<file path="src/rtl/decode_stage.sv">
// RV32I decode pipeline stage: combinational field/immediate decode feeding a
// single valid/ready output register with flush and a completed-output counter.
module decode_stage #(
   parameter int XLEN         = 32,
   parameter bit SIGN_EXT_IMM = 1'b1,
   parameter int CNT_W        = 32
) (
   input  logic             clk,
   input  logic             rst_n,
   input  logic             in_valid,
   output logic             in_ready,
   input  logic [31:0]      INST,
   input  logic [XLEN-1:0]  pc_in,
   input  logic             flush,
   output logic             out_valid,
   input  logic             out_ready,
   output logic [15:0]      opcode,
   output logic [4:0]       rd,
   output logic [4:0]       rs1,
   output logic [4:0]       rs2,
   output logic [XLEN-1:0]  imm,
   output logic [XLEN-1:0]  pc_out,
   output logic             illegal,
   output logic [CNT_W-1:0] decode_count
);

   localparam logic [6:0] OP_R      = 7'b0110011;
   localparam logic [6:0] OP_IMM    = 7'b0010011;
   localparam logic [6:0] OP_LOAD   = 7'b0000011;
   localparam logic [6:0] OP_STORE  = 7'b0100011;
   localparam logic [6:0] OP_BRANCH = 7'b1100011;
   localparam logic [6:0] OP_LUI    = 7'b0110111;
   localparam logic [6:0] OP_AUIPC  = 7'b0010111;
   localparam logic [6:0] OP_JAL    = 7'b1101111;
   localparam logic [6:0] OP_JALR   = 7'b1100111;

   logic [6:0]      op;
   logic [2:0]      f3;
   logic [6:0]      f7;
   logic [XLEN-1:0] ext;
   logic [15:0]     d_opcode;
   logic [4:0]      d_rd, d_rs1, d_rs2;
   logic [XLEN-1:0] d_imm;
   logic            d_illegal;
   logic            capture;

   assign op = INST[6:0];
   assign f3 = INST[14:12];
   assign f7 = INST[31:25];

   // Every RV32I immediate has its sign at INST[31]; the low bits are overlaid on ext.
   assign ext = SIGN_EXT_IMM ? {XLEN{INST[31]}} : '0;

   // NOTE: every output of this block gets a default first so no path leaves a latch.
   always_comb begin
      d_opcode  = '0;
      d_rd      = '0;
      d_rs1     = '0;
      d_rs2     = '0;
      d_imm     = '0;
      d_illegal = 1'b0;
      case (op)
         OP_R: begin
            d_opcode  = {f7[5:0], f3, op};
            d_rd      = INST[11:7];
            d_rs1     = INST[19:15];
            d_rs2     = INST[24:20];
            d_illegal = !(f7 == 7'b0000000 || f7 == 7'b0100000) ||
                        (f7 == 7'b0100000 && !(f3 == 3'b000 || f3 == 3'b101));
         end
         OP_IMM: begin
            d_opcode    = {(f3 == 3'b001 || f3 == 3'b101) ? f7[5:0] : 6'b0, f3, op};
            d_rd        = INST[11:7];
            d_rs1       = INST[19:15];
            d_imm       = ext;
            d_imm[11:0] = INST[31:20];
            d_illegal   = (f3 == 3'b001 && f7 != 7'b0000000) ||
                          (f3 == 3'b101 && !(f7 == 7'b0000000 || f7 == 7'b0100000));
         end
         OP_LOAD: begin
            d_opcode    = {6'b0, f3, op};
            d_rd        = INST[11:7];
            d_rs1       = INST[19:15];
            d_imm       = ext;
            d_imm[11:0] = INST[31:20];
            d_illegal   = (f3 == 3'b011 || f3 == 3'b110 || f3 == 3'b111);
         end
         OP_STORE: begin
            d_opcode    = {6'b0, f3, op};
            d_rs1       = INST[19:15];
            d_rs2       = INST[24:20];
            d_imm       = ext;
            d_imm[11:0] = {INST[31:25], INST[11:7]};
            d_illegal   = (f3 >= 3'b011);
         end
         OP_BRANCH: begin
            d_opcode    = {6'b0, f3, op};
            d_rs1       = INST[19:15];
            d_rs2       = INST[24:20];
            d_imm       = ext;
            d_imm[12:0] = {INST[31], INST[7], INST[30:25], INST[11:8], 1'b0};
            d_illegal   = (f3 == 3'b010 || f3 == 3'b011);
         end
         OP_LUI, OP_AUIPC: begin
            d_opcode    = {9'b0, op};
            d_rd        = INST[11:7];
            d_imm       = ext;
            d_imm[31:0] = {INST[31:12], 12'b0};
         end
         OP_JAL: begin
            d_opcode    = {9'b0, op};
            d_rd        = INST[11:7];
            d_imm       = ext;
            d_imm[20:0] = {INST[31], INST[19:12], INST[20], INST[30:21], 1'b0};
         end
         OP_JALR: begin
            d_opcode    = {9'b0, op};
            d_rd        = INST[11:7];
            d_rs1       = INST[19:15];
            d_imm       = ext;
            d_imm[11:0] = INST[31:20];
            d_illegal   = (f3 != 3'b000);
         end
         default: d_illegal = 1'b1;
      endcase
   end

   assign in_ready = !out_valid || out_ready;
   assign capture  = in_valid && in_ready && !flush;

   // NOTE: state registers use non-blocking assignments so all of them update together.
   always_ff @(posedge clk or negedge rst_n) begin
      if (!rst_n) begin
         out_valid    <= 1'b0;
         opcode       <= '0;
         rd           <= '0;
         rs1          <= '0;
         rs2          <= '0;
         imm          <= '0;
         pc_out       <= '0;
         illegal      <= 1'b0;
         decode_count <= '0;
      end else begin
         if (flush)          out_valid <= 1'b0;
         else if (capture)   out_valid <= 1'b1;
         else if (out_ready) out_valid <= 1'b0;

         if (capture) begin
            opcode  <= d_opcode;
            rd      <= d_rd;
            rs1     <= d_rs1;
            rs2     <= d_rs2;
            imm     <= d_imm;
            pc_out  <= pc_in;
            illegal <= d_illegal;
         end

         // Counts completed output handshakes, including one that lands in a flush cycle.
         if (out_valid && out_ready) decode_count <= decode_count + CNT_W'(1);
      end
   end

endmodule

</file>
<file path="config.mk">
export PLATFORM = ihp-sg13g2
export DESIGN_NAME = decode_stage
export DESIGN_NICKNAME = d
export VERILOG_FILES = /design/src/rtl/decode_stage.sv
export SDC_FILE = /design/constraint.sdc
export NUM_CORES = 1
export LEC_CHECK = 0
export BUFFER_PORTS_ARGS = -buffer_cell sg13g2_buf_2
export CELL_PAD_IN_SITES_DETAIL_PLACEMENT = 0
export CELL_PAD_IN_SITES_GLOBAL_PLACEMENT = 2
export CORE_MARGIN = 25
export CORE_UTILIZATION = 36
export CTS_CLUSTER_DIAMETER = 80
export DETAILED_ROUTE_END_ITERATION = 8
export PLACE_DENSITY_LB_ADDON = 0.1
export SLEW_MARGIN = 10
export SYNTH_ARGS = -nofsm -noshare
export SYNTH_HDL_FRONTEND = slang
export SYNTH_SLANG_ARGS = --single-unit
</file>
<file path="constraint.sdc">
create_clock -name clk -period 3.8 [get_ports clk]
set_input_delay 0 -clock clk [delete_from_list [all_inputs] [get_ports clk]]
set_output_delay 0 -clock clk [all_outputs]
set_load 0.01 [all_outputs]
</file>
Word level (Yosys, flattened, before mapping)
Index checks and enable logic that the tools add are counted.

operators by class
  reductions and logical operators = 32
  $add $sub $neg = 1
  order comparisons = 1
  eq/ne operators = 16
  muxes and demuxes = 10

operators with widths
  cell                                                                   number
  32-bit case mux with 5 select lines                                    1
  16-bit case mux with 4 select lines                                    1
  32-bit by 1-bit adder with 32-bit output, second input constant        1
  7-bit by 6-bit equality test with 1-bit output, second input constant  4
  7-bit equality test, second input constant                             3
  5-bit two-way mux                                                      3
  7-bit by 5-bit equality test with 1-bit output, second input constant  2
  3-bit OR reduction                                                     4
  3-bit equality test, second input constant                             3
  1-bit logical OR                                                       9
  7-bit by 2-bit equality test with 1-bit output, second input constant  1
  7-bit zero test                                                        1
  1-bit case mux with 7 select lines                                     1
  7-bit nonzero test                                                     1
  7-bit OR reduction                                                     1
  3-bit by 2-bit equality test with 1-bit output, second input constant  2
  1-bit logical AND                                                      6
  6-bit two-way mux                                                      1
  3-bit nonzero test                                                     2
  6-bit OR reduction                                                     1
  1-bit zero test                                                        4
  4-bit OR reduction                                                     1
  3-bit by 1-bit equality test with 1-bit output, second input constant  1
  3-bit by 2-bit >= comparator with 1-bit output, second input constant  1
  other kinds (3)                                                        5

word-level totals
  bits in registers = 129
  output and inout bits = 130

Longest topological paths before layout
Gate-level depths: netlist of the first run.

  word-level depth = 6
  gate-level depth with buffers = 9

Worst setup path before layout of the first run
OpenSTA, ideal clock, no wires.

  kind = reg-to-reg
  start point = register out_valid
  end point = register decode_count[21]
  cell stages (with the launch flop) = 8
  data required time = 3.677 ns
  slack = 2.359 ns
  clock period less this slack = 1.441 ns
  data arrival time = 1.318 ns
  buffers on the path = 1
  cells stage by stage = dfrbpq_1 > and4_1 > buf_8 > nand4_1 > nor3_2 > nor2b_2 > nand4_1 > xnor2_1

between the ends
  word-level cells in the longest chain between the ends = 1

RTL lines
  element                 RTL line  RTL
  start, declared         15        output logic out_valid,
  start signal, assigned  134       out_valid <= 1'b0;
  start signal, assigned  144       if (flush) out_valid <= 1'b0;
  start signal, assigned  145       else if (capture) out_valid <= 1'b1;
  1-bit logical AND       159       if (out_valid && out_ready) decode_count <= decode_count + CNT_W'(1);
  end signal, assigned    159
  end, declared           24        output logic [CNT_W-1:0] decode_count

No other way between the ends.
A chain may end at the register's enable or synchronous reset.

Worst setup path after layout of the first run
  start point = input INST[3]
  end point = register imm[26]

between the ends
  word-level cells in the longest chain between the ends = 3
  elaborated cells on any way between the ends = 11

RTL lines
  element                                                                           RTL line  RTL
  start, declared                                                                   12        input logic [31:0] INST,
  7-bit equality test, or another cell as far along                                 62        case (op)
  3-bit OR reduction (no source line) / 2-bit OR reduction (equally long branches)  --
  32-bit case mux with 5 select lines *                                             62
  end signal, assigned                                                              153       imm <= d_imm;
  end, declared                                                                     21        output logic [XLEN-1:0] imm,

Every way passes the cells marked *; elsewhere a longest branch is shown, timed or not.

==> results of run 1 <==
## cell families after synthesis
| group | after synthesis |
|---|---|
| XOR/XNOR | 32 |
| buffers and inverters | 59 |
| AND/OR/NAND/NOR | 192 |
| flip-flops | 128 |
| multiplexers | 34 |
| AO/OA/AOI/OAI | 60 |
## cell usage after synthesis, types with 3 or more instances
library cell / instances / area share, %
nand3_1: 61 / 5.5
xnor2_1: 26 / 3.8
nand2_1: 66 / 4.8
dfrbpq_1: 128 / 62
nand2b_1: 4 / 0.36
mux2_1: 34 / 6.1
inv_1: 28 / 1.5
nor2b_1: 4 / 0.36
nor2_1: 14 / 1.0
o21ai_1: 28 / 2.5
a22oi_1: 22 / 2.4
buf_1: 23 / 1.7
xor2_1: 6 / 0.87
nand4_1: 7 / 0.76
nor3_1: 7 / 0.63
a21oi_1: 5 / 0.45
and2_1: 6 / 0.54
and4_1: 4 / 0.58
buf_2: 5 / 0.45
nor4_1: 9 / 0.97
nand3b_1: 3 / 0.38
a21o_1: 4 / 0.51
## registers in the layout, summed over array words and instances (netlist names)
signal and cells:
rs1 5, decode_count 32, pc_out 32, rd 5
illegal 1, rs2 5, imm 32, out_valid 1
opcode 15
## routing by layer
metal / up-vias / track usage [%] / part of all wire [%] / routed length, µm
Metal1: 2510 / - / - / -
Metal2: 2234 / 17.67 / 52 / 13930
Metal3: 46 / 12.43 / 47 / 12480
Metal4: 4 / 0.1468 / 0.84 / 225
Metal5: - / 0 / 0.019 / 5
## worst max-delay path, cell delays in order
cell,delay (ns)
dlygate4sd3_1,0.36
buf_2,0.10
nand3b_1,0.33
nor2b_1,0.28
a21o_1,0.25
nor2_1,0.18
nand3b_1,0.27
buf_1,0.19
nand3_1,0.06
## power by group
part | switching (W) | total [W] | internal, W
combinational | 0.000143 | 0.000305 | 0.000162
clock | 0.000494 | 0.00174 | 0.00124
sequential | 0.0000465 | 0.00200 | 0.00195
## metrics by stage
stage	instances	util [%]	hold WS, ns
floorplan	505	-	0.05272
global placement	723	44.19	0.1330
CTS	835	53.54	0.01485
finish	835	53.54	0.04169
global route	835	53.54	0.05369
detailed placement	723	44.19	0.1414
## area by class of cell
class	instances	area (µm²)
clock buffers	49	1504
fillers	1475	12580
inverters	28	152.4
multi-input cells	318	3369
flip-flops and latches	128	6271
repair buffers	312	3199
## worst paths after layout
kind | start | to | slack (ns) | cells past startpoint
max | INST[3] | imm[26]$_DFFE_PN0P_ | 2.03 | 9
min | INST[2] | imm[0]$_DFFE_PN0P_ | 0.04 | 5
max reg2reg | out_valid$_DFFE_PN0P_ | pc_out[11]$_DFFE_PN0P_ | 2.08 | 7
min reg2reg | imm[1]$_DFFE_PN0P_ | imm[1]$_DFFE_PN0P_ | 0.29 | 2
max in group asynchronous | rst_n | pc_out[20]$_DFFE_PN0P_ | 2.44 | 7
min in group asynchronous | rst_n | pc_out[25]$_DFFE_PN0P_ | 0.25 | 2
## repair_timing
| item | 4_1_cts | 5_1_grt |
|---|---|---|
| setup buffers | 0 | 0 |
| endpoints found under the setup margin | 0 | 0 |
| endpoints found under the hold margin | 99 | 0 |
| hold buffers | 63 | 0 |
==> metrics.csv, run 1 <==
stage,metric,value,unit
placement,dp_hpwl,20800,µm
synthesis,synth_comb_area_leader,simple AND/OR/NAND/NOR gates,
setup_path,worstSetupEndpointType,register,
status,failed_checks,max-fanout violations,
timing,tns,0,ns
floorplan,nWellTaps,0,
synthesis,ys.flop_type,dfrbpq_1,
placement,gp_congestion,0.5844,
timing,hold_viol,0,
power,p_leak,905.5,nW
detailed_routing,viasPerCell,5.741,
detailed_routing,final_antenna_net_count,0,
final_layout,final_common_cell,buf_2,
synthesis,synth-simple-area-share,16.74,%
final_layout,final_cell_mix,"buf_2, dfrbpq_1, nand2_1",
detailed_routing,drt_wl_total,26640,µm
synthesis,ys_seq_elements,128,
clock_network,cts_resized,0,
global_routing,grt_max_degree,17,
final_layout,finalNetCount,906,
power,power,0.004041,W
synthesis,syn_area_per_cell,19.92,µm²
final_layout,area_growth,44.13,%
clock_network,clockRootBuffer,buf_8,
detailed_routing,wl_per_cell,31.90,µm
timing,fin_skew,0.004664,ns
floorplan,rows,43,
setup_path,required,4.04,ns
synthesis,synth_compound_area_share,6.000,%
detailed_routing,dr_total_vias,4794,
timing,min_period_over_period,46.66,%
timing,period_needed,1.773,ns
power,powerDensity,278.8,mW/mm²
run,max_cap_violations,0,
placement,place_area,0.01196,mm²
global_routing,grt_pass1_wl,39640,µm
synthesis,yosysSeqAreaShare,62.35,%
power,ir_worst_vdd,4.233,mV
detailed_routing,first_iter_violations,246,
timing,fmaxAchievable,0.5640,GHz
clock_network,numCtsBuffers,49,
clock_network,clockBufferDepth,3,
setup_path,critPathKind,in2reg,
floorplan,coreArea,0.02707,mm²
placement,numPortBuffers,198,
timing,worst_pin_slew,0.6070,ns
timing,relSlewSlack,75.79,%
global_routing,grt_pass1_vias,5301,
synthesis,synth_mux_area_share,6.134,%
global_routing,antenna_found_initial,0,
synthesis,yosysUniqueCellTypes,30,
global_routing,track_usage,7.429,%
global_routing,grt-ovfl-total,0,
clock_network,tritoncts,built,
final_layout,antennaDiodeCount,0,
final_layout,fin_area,0.01450,mm²
timing,setup_slack,2.027,ns
floorplan,die-area,0.04715,mm²
setup_path,worstPathArrival,2.01,ns
final_layout,drive_gt1_share,30.06,%
timing,drv_fanout,1,
synthesis,synth_cells,505,
timing,rsz0062_at_grt,no,
floorplan,fp.dieW,217.1,µm
synthesis,yosys.area_share.xor_xnor,4.619,%
synthesis,yosysWarnings,1,
setup_path,worstSetupStartpointType,input port,
timing,drv_slew,0,
status,status,"complete, but fails checks",
clock_network,clk_pin_slew,0.02,ns
timing,setup_viol,0,
clock_network,htree_levels,5,
min_path,hold_class,in2reg,
clock_network,clock_latency,0.36,ns
floorplan,die_h,217.1,µm
detailed_routing,drc,0,
floorplan,initial_core_util,37.15,%
detailed_routing,dr.pass1.iters,6,
placement,place_ws,2.040,ns
setup_path,crit_fanout,8,
clock_network,cts_sinks,128,
synthesis,syn-cell-area,0.01006,mm²
floorplan,ios,199,
synthesis,syn-num-nets,574,
Note: power is estimated with default switching activity, not from simulation.
==> run 2: changes to the inputs <==
--- a/config.mk
+++ b/config.mk
@@ -5,11 +5,12 @@
 export SDC_FILE = /design/constraint.sdc
 export NUM_CORES = 1
 export LEC_CHECK = 0
+export ABC_AREA = 1
 export BUFFER_PORTS_ARGS = -buffer_cell sg13g2_buf_2
 export CELL_PAD_IN_SITES_DETAIL_PLACEMENT = 0
 export CELL_PAD_IN_SITES_GLOBAL_PLACEMENT = 2
 export CORE_MARGIN = 25
-export CORE_UTILIZATION = 36
+export CORE_UTILIZATION = 33
 export CTS_CLUSTER_DIAMETER = 80
 export DETAILED_ROUTE_END_ITERATION = 8
 export PLACE_DENSITY_LB_ADDON = 0.1
==> constraint.sdc (replaced) <==
create_clock -name clk -period 1.79 [get_ports clk]
set_input_delay 0 -clock clk [delete_from_list [all_inputs] [get_ports clk]]
set_output_delay 0 -clock clk [all_outputs]
set_load 0.01 [all_outputs]
==> run 2 against run 1 <==
Hold slack got worse by 0.014 ns. Non-clock buffer count rose by 20. The flow still finishes with violations (max-fanout violations). Die area up 6.5%.
==> metrics.csv, run 2 <==
stage,metric,value,unit
status,status,"complete, but fails checks",
status,failed_checks,max-fanout violations,
synthesis,yosysMostFrequentCell,dfrbpq_1,
clock_network,cts_sinks,128,
synthesis,yosysWarnings,1,
setup_path,critPathKind,reg2reg,
synthesis,synth_top_cell_by_area,dfrbpq_1,
setup_path,reg2regPathDepth,12,
final_layout,finalNetCount,971,
clock_network,clockBufferDepth,3,
synthesis,synth_top_area_share,62.73,%
floorplan,coreArea,0.02947,mm²
final_layout,fillCellCount,1678,
timing,setup_slack,0.1638,ns
floorplan,rows,45,
detailed_routing,first_iter_violations,214,
clock_network,clk_pin_slew,0.02,ns
detailed_routing,dr.pass1.iters,4,
detailed_routing,viasPerCell,5.424,
setup_path,worstSetupEndpointType,register,
final_layout,drive_gt1_share,29.67,%
synthesis,ys_seq_elements,128,
detailed_routing,drt_wl_total,27480,µm
detailed_routing,drc,0,
timing,relSlewSlack,85.72,%
global_routing,grt_pass1_wl,40300,µm
setup_path,rrSetupSlack,0.16,ns
final_layout,area_growth,47.68,%
placement,placed_cells,775,
power,ir_worst_vdd,6.860,mV
setup_path,required,2.03,ns
synthesis,syn-num-nets,607,
synthesis,yosysSeqAreaShare,62.73,%
placement,gp_congestion,0.5671,
synthesis,synthTopCellsByCount,"dfrbpq_1, nand2_1, inv_1, o21ai_1, nor2_1",
setup_path,r2r-start,decode_count[5]$_DFFE_PN0P_,
clock_network,clockRootBuffer,buf_8,
final_layout,final_cell_mix,"buf_2, dfrbpq_1, nand2_1",
run,max_cap_violations,0,
timing,worst_pin_slew,0.3582,ns
power,powerDensity,584.7,mW/mm²
final_layout,final_cells,900,
setup_path,crit_top_cell,nor3_2,
floorplan,nWellTaps,0,
placement,dp_hpwl,21420,µm
setup_path,crit_start,decode_count[5]$_DFFE_PN0P_,
final_layout,reg_top3,"decode_count: 32 flops, imm: 32 flops, pc_out: 32 flops",
timing,setup_viol,0,
detailed_routing,wl_per_cell,30.53,µm
global_routing,grt-ovfl-total,0,
synthesis,synth_area_leaders,"dfrbpq_1, nand2_1, mux2_1, inv_1, o21ai_1",
power,p_leak,1041,nW
setup_path,worstReg2RegEnd,decode_count[27]$_DFFE_PN0P_,
global_routing,grt_max_degree,17,
setup_path,worstSetupStartpointType,register,
timing,fin_skew,0.002833,ns
global_routing,track_usage,7.186,%
min_path,hold_class,in2async,
setup_path,path_delay_family,simple AND/OR/NAND/NOR gates,
synthesis,ys.flop_type,dfrbpq_1,
global_routing,grt_pass1_vias,5359,
synthesis,syn-cell-area,0.009997,mm²
floorplan,fp.dieW,224.1,µm
floorplan,die_h,224.1,µm
synthesis,syn_area_per_cell,18.58,µm²
placement,place_ws,0.1443,ns
floorplan,die-area,0.05020,mm²
timing,drv_fanout,1,
final_layout,antennaDiodeCount,0,
final_layout,final_common_cell,buf_2,
placement,place_area,0.01209,mm²
setup_path,slowest_delay,0.20,ns
clock_network,htree_levels,5,
timing,drv_slew,0,
setup_path,crit_cells,12,
timing,period_needed,1.626,ns
placement,numPortBuffers,198,
setup_path,timing.critical_path.cells,nand2_1 -> nor2_2 -> nand2_2 -> nor3_2 -> nand4_1 -> nor3_2 -> nand4_1 -> nor3_2 -> buf_1 -> buf_1 -> a21oi_1 -> nor2b_1,
clock_network,numCtsBuffers,49,
synthesis,yosysUniqueCellTypes,24,
setup_path,endpoint,decode_count[27]$_DFFE_PN0P_,
setup_path,crit_fanout,4,
clock_network,clock_latency,0.36,ns
detailed_routing,dr_total_vias,4882,
timing,min_period_over_period,90.85,%
floorplan,ios,199,
timing,tns,0,ns
synthesis,synth_cells,538,
setup_path,crit_buf_inv,2,
timing,hold_viol,0,
setup_path,slowest_stage,dfrbpq_1,
setup_path,worstPathArrival,1.87,ns
detailed_routing,final_antenna_net_count,0,
floorplan,initial_core_util,33.92,%
final_layout,fin_area,0.01476,mm²
global_routing,antenna_found_initial,0,
clock_network,tritoncts,built,
timing,fmaxAchievable,0.6149,GHz
## run 2: cell count changes after synthesis, sizes merged, moves of 6 or more
cell / delta
xnor2: -13
nor2: +27
a21oi: +12
nand3: -52
nor4: -6
a22oi: +7
inv: +45
nor2b: +13
o21ai: +13
nand2: +23
buf: -12
and2: -6
## run 2: timing repair
item                                    4_1_cts  5_1_grt
endpoints found under the setup margin        0        3
resized for setup                             0        5
hold endpoints to repair                     98        1
setup buffers                                 0        9
hold buffers                                 67        2
## run 2: cell type report
type	instances	area, µm²	share of cell area [%]
inverters	73	399.2	2.704
repair buffers	332	3387	22.94
clock buffers	49	1504	10.19
multi-input cells	318	3197	21.65
flip-flops and latches	128	6276	42.51
## run 2: power breakdown
group	total (W)	switching, W	internal (W)
clock network	0.00371	0.00106	0.00264
registers	0.00424	0.0000970	0.00414
logic	0.000689	0.000313	0.000376
## run 2: worst min-delay path by stage
| stage | startpoint | to | slack, ns | cells after the start |
|---|---|---|---|---|
| global route | rst_n | rs1[0]$_DFFE_PN0P_ | 0.02 | 2 |
| floorplan | flush | out_valid$_DFFE_PN0P_ | 0.05 | 1 |
| finish | rst_n | opcode[8]$_DFFE_PN0P_ | 0.03 | 2 |
| global placement | flush | out_valid$_DFFE_PN0P_ | 0.13 | 2 |
| detailed placement | flush | out_valid$_DFFE_PN0P_ | 0.13 | 2 |
| CTS | INST[2] | opcode[6]$_DFFE_PN0P_ | 0.009 | 5 |
## run 2: cells by family after synthesis
family | Yosys count | synth area share [%]
xor+xnor | 20 | 2.904
compound gates | 88 | 8.556
simple gates | 176 | 14.27
flops | 128 | 62.73
mux | 34 | 6.171
buf+inv | 92 | 5.373
## run 2: layer usage
| metal | global-route usage, % | share of wire, % | routed length, µm |
|---|---|---|---|
| Metal3 | 12.10 | 46 | 12740 |
| Metal2 | 17.15 | 52 | 14290 |
| Metal5 | 0 | 0 | 0 |
| Metal4 | 0 | 1.6 | 446 |
## run 2: per-stage QoR
step | utilization (%) | hold slack, ns | power, W
floorplan | - | 0.05272 | 0.004488
detailed placement | 41.01 | 0.1281 | 0.004860
global placement | 41.01 | 0.1268 | 0.004852
global route | 50.09 | 0.02221 | 0.008925
finish | 50.09 | 0.02725 | 0.008633
CTS | 49.82 | 0.009103 | 0.008689
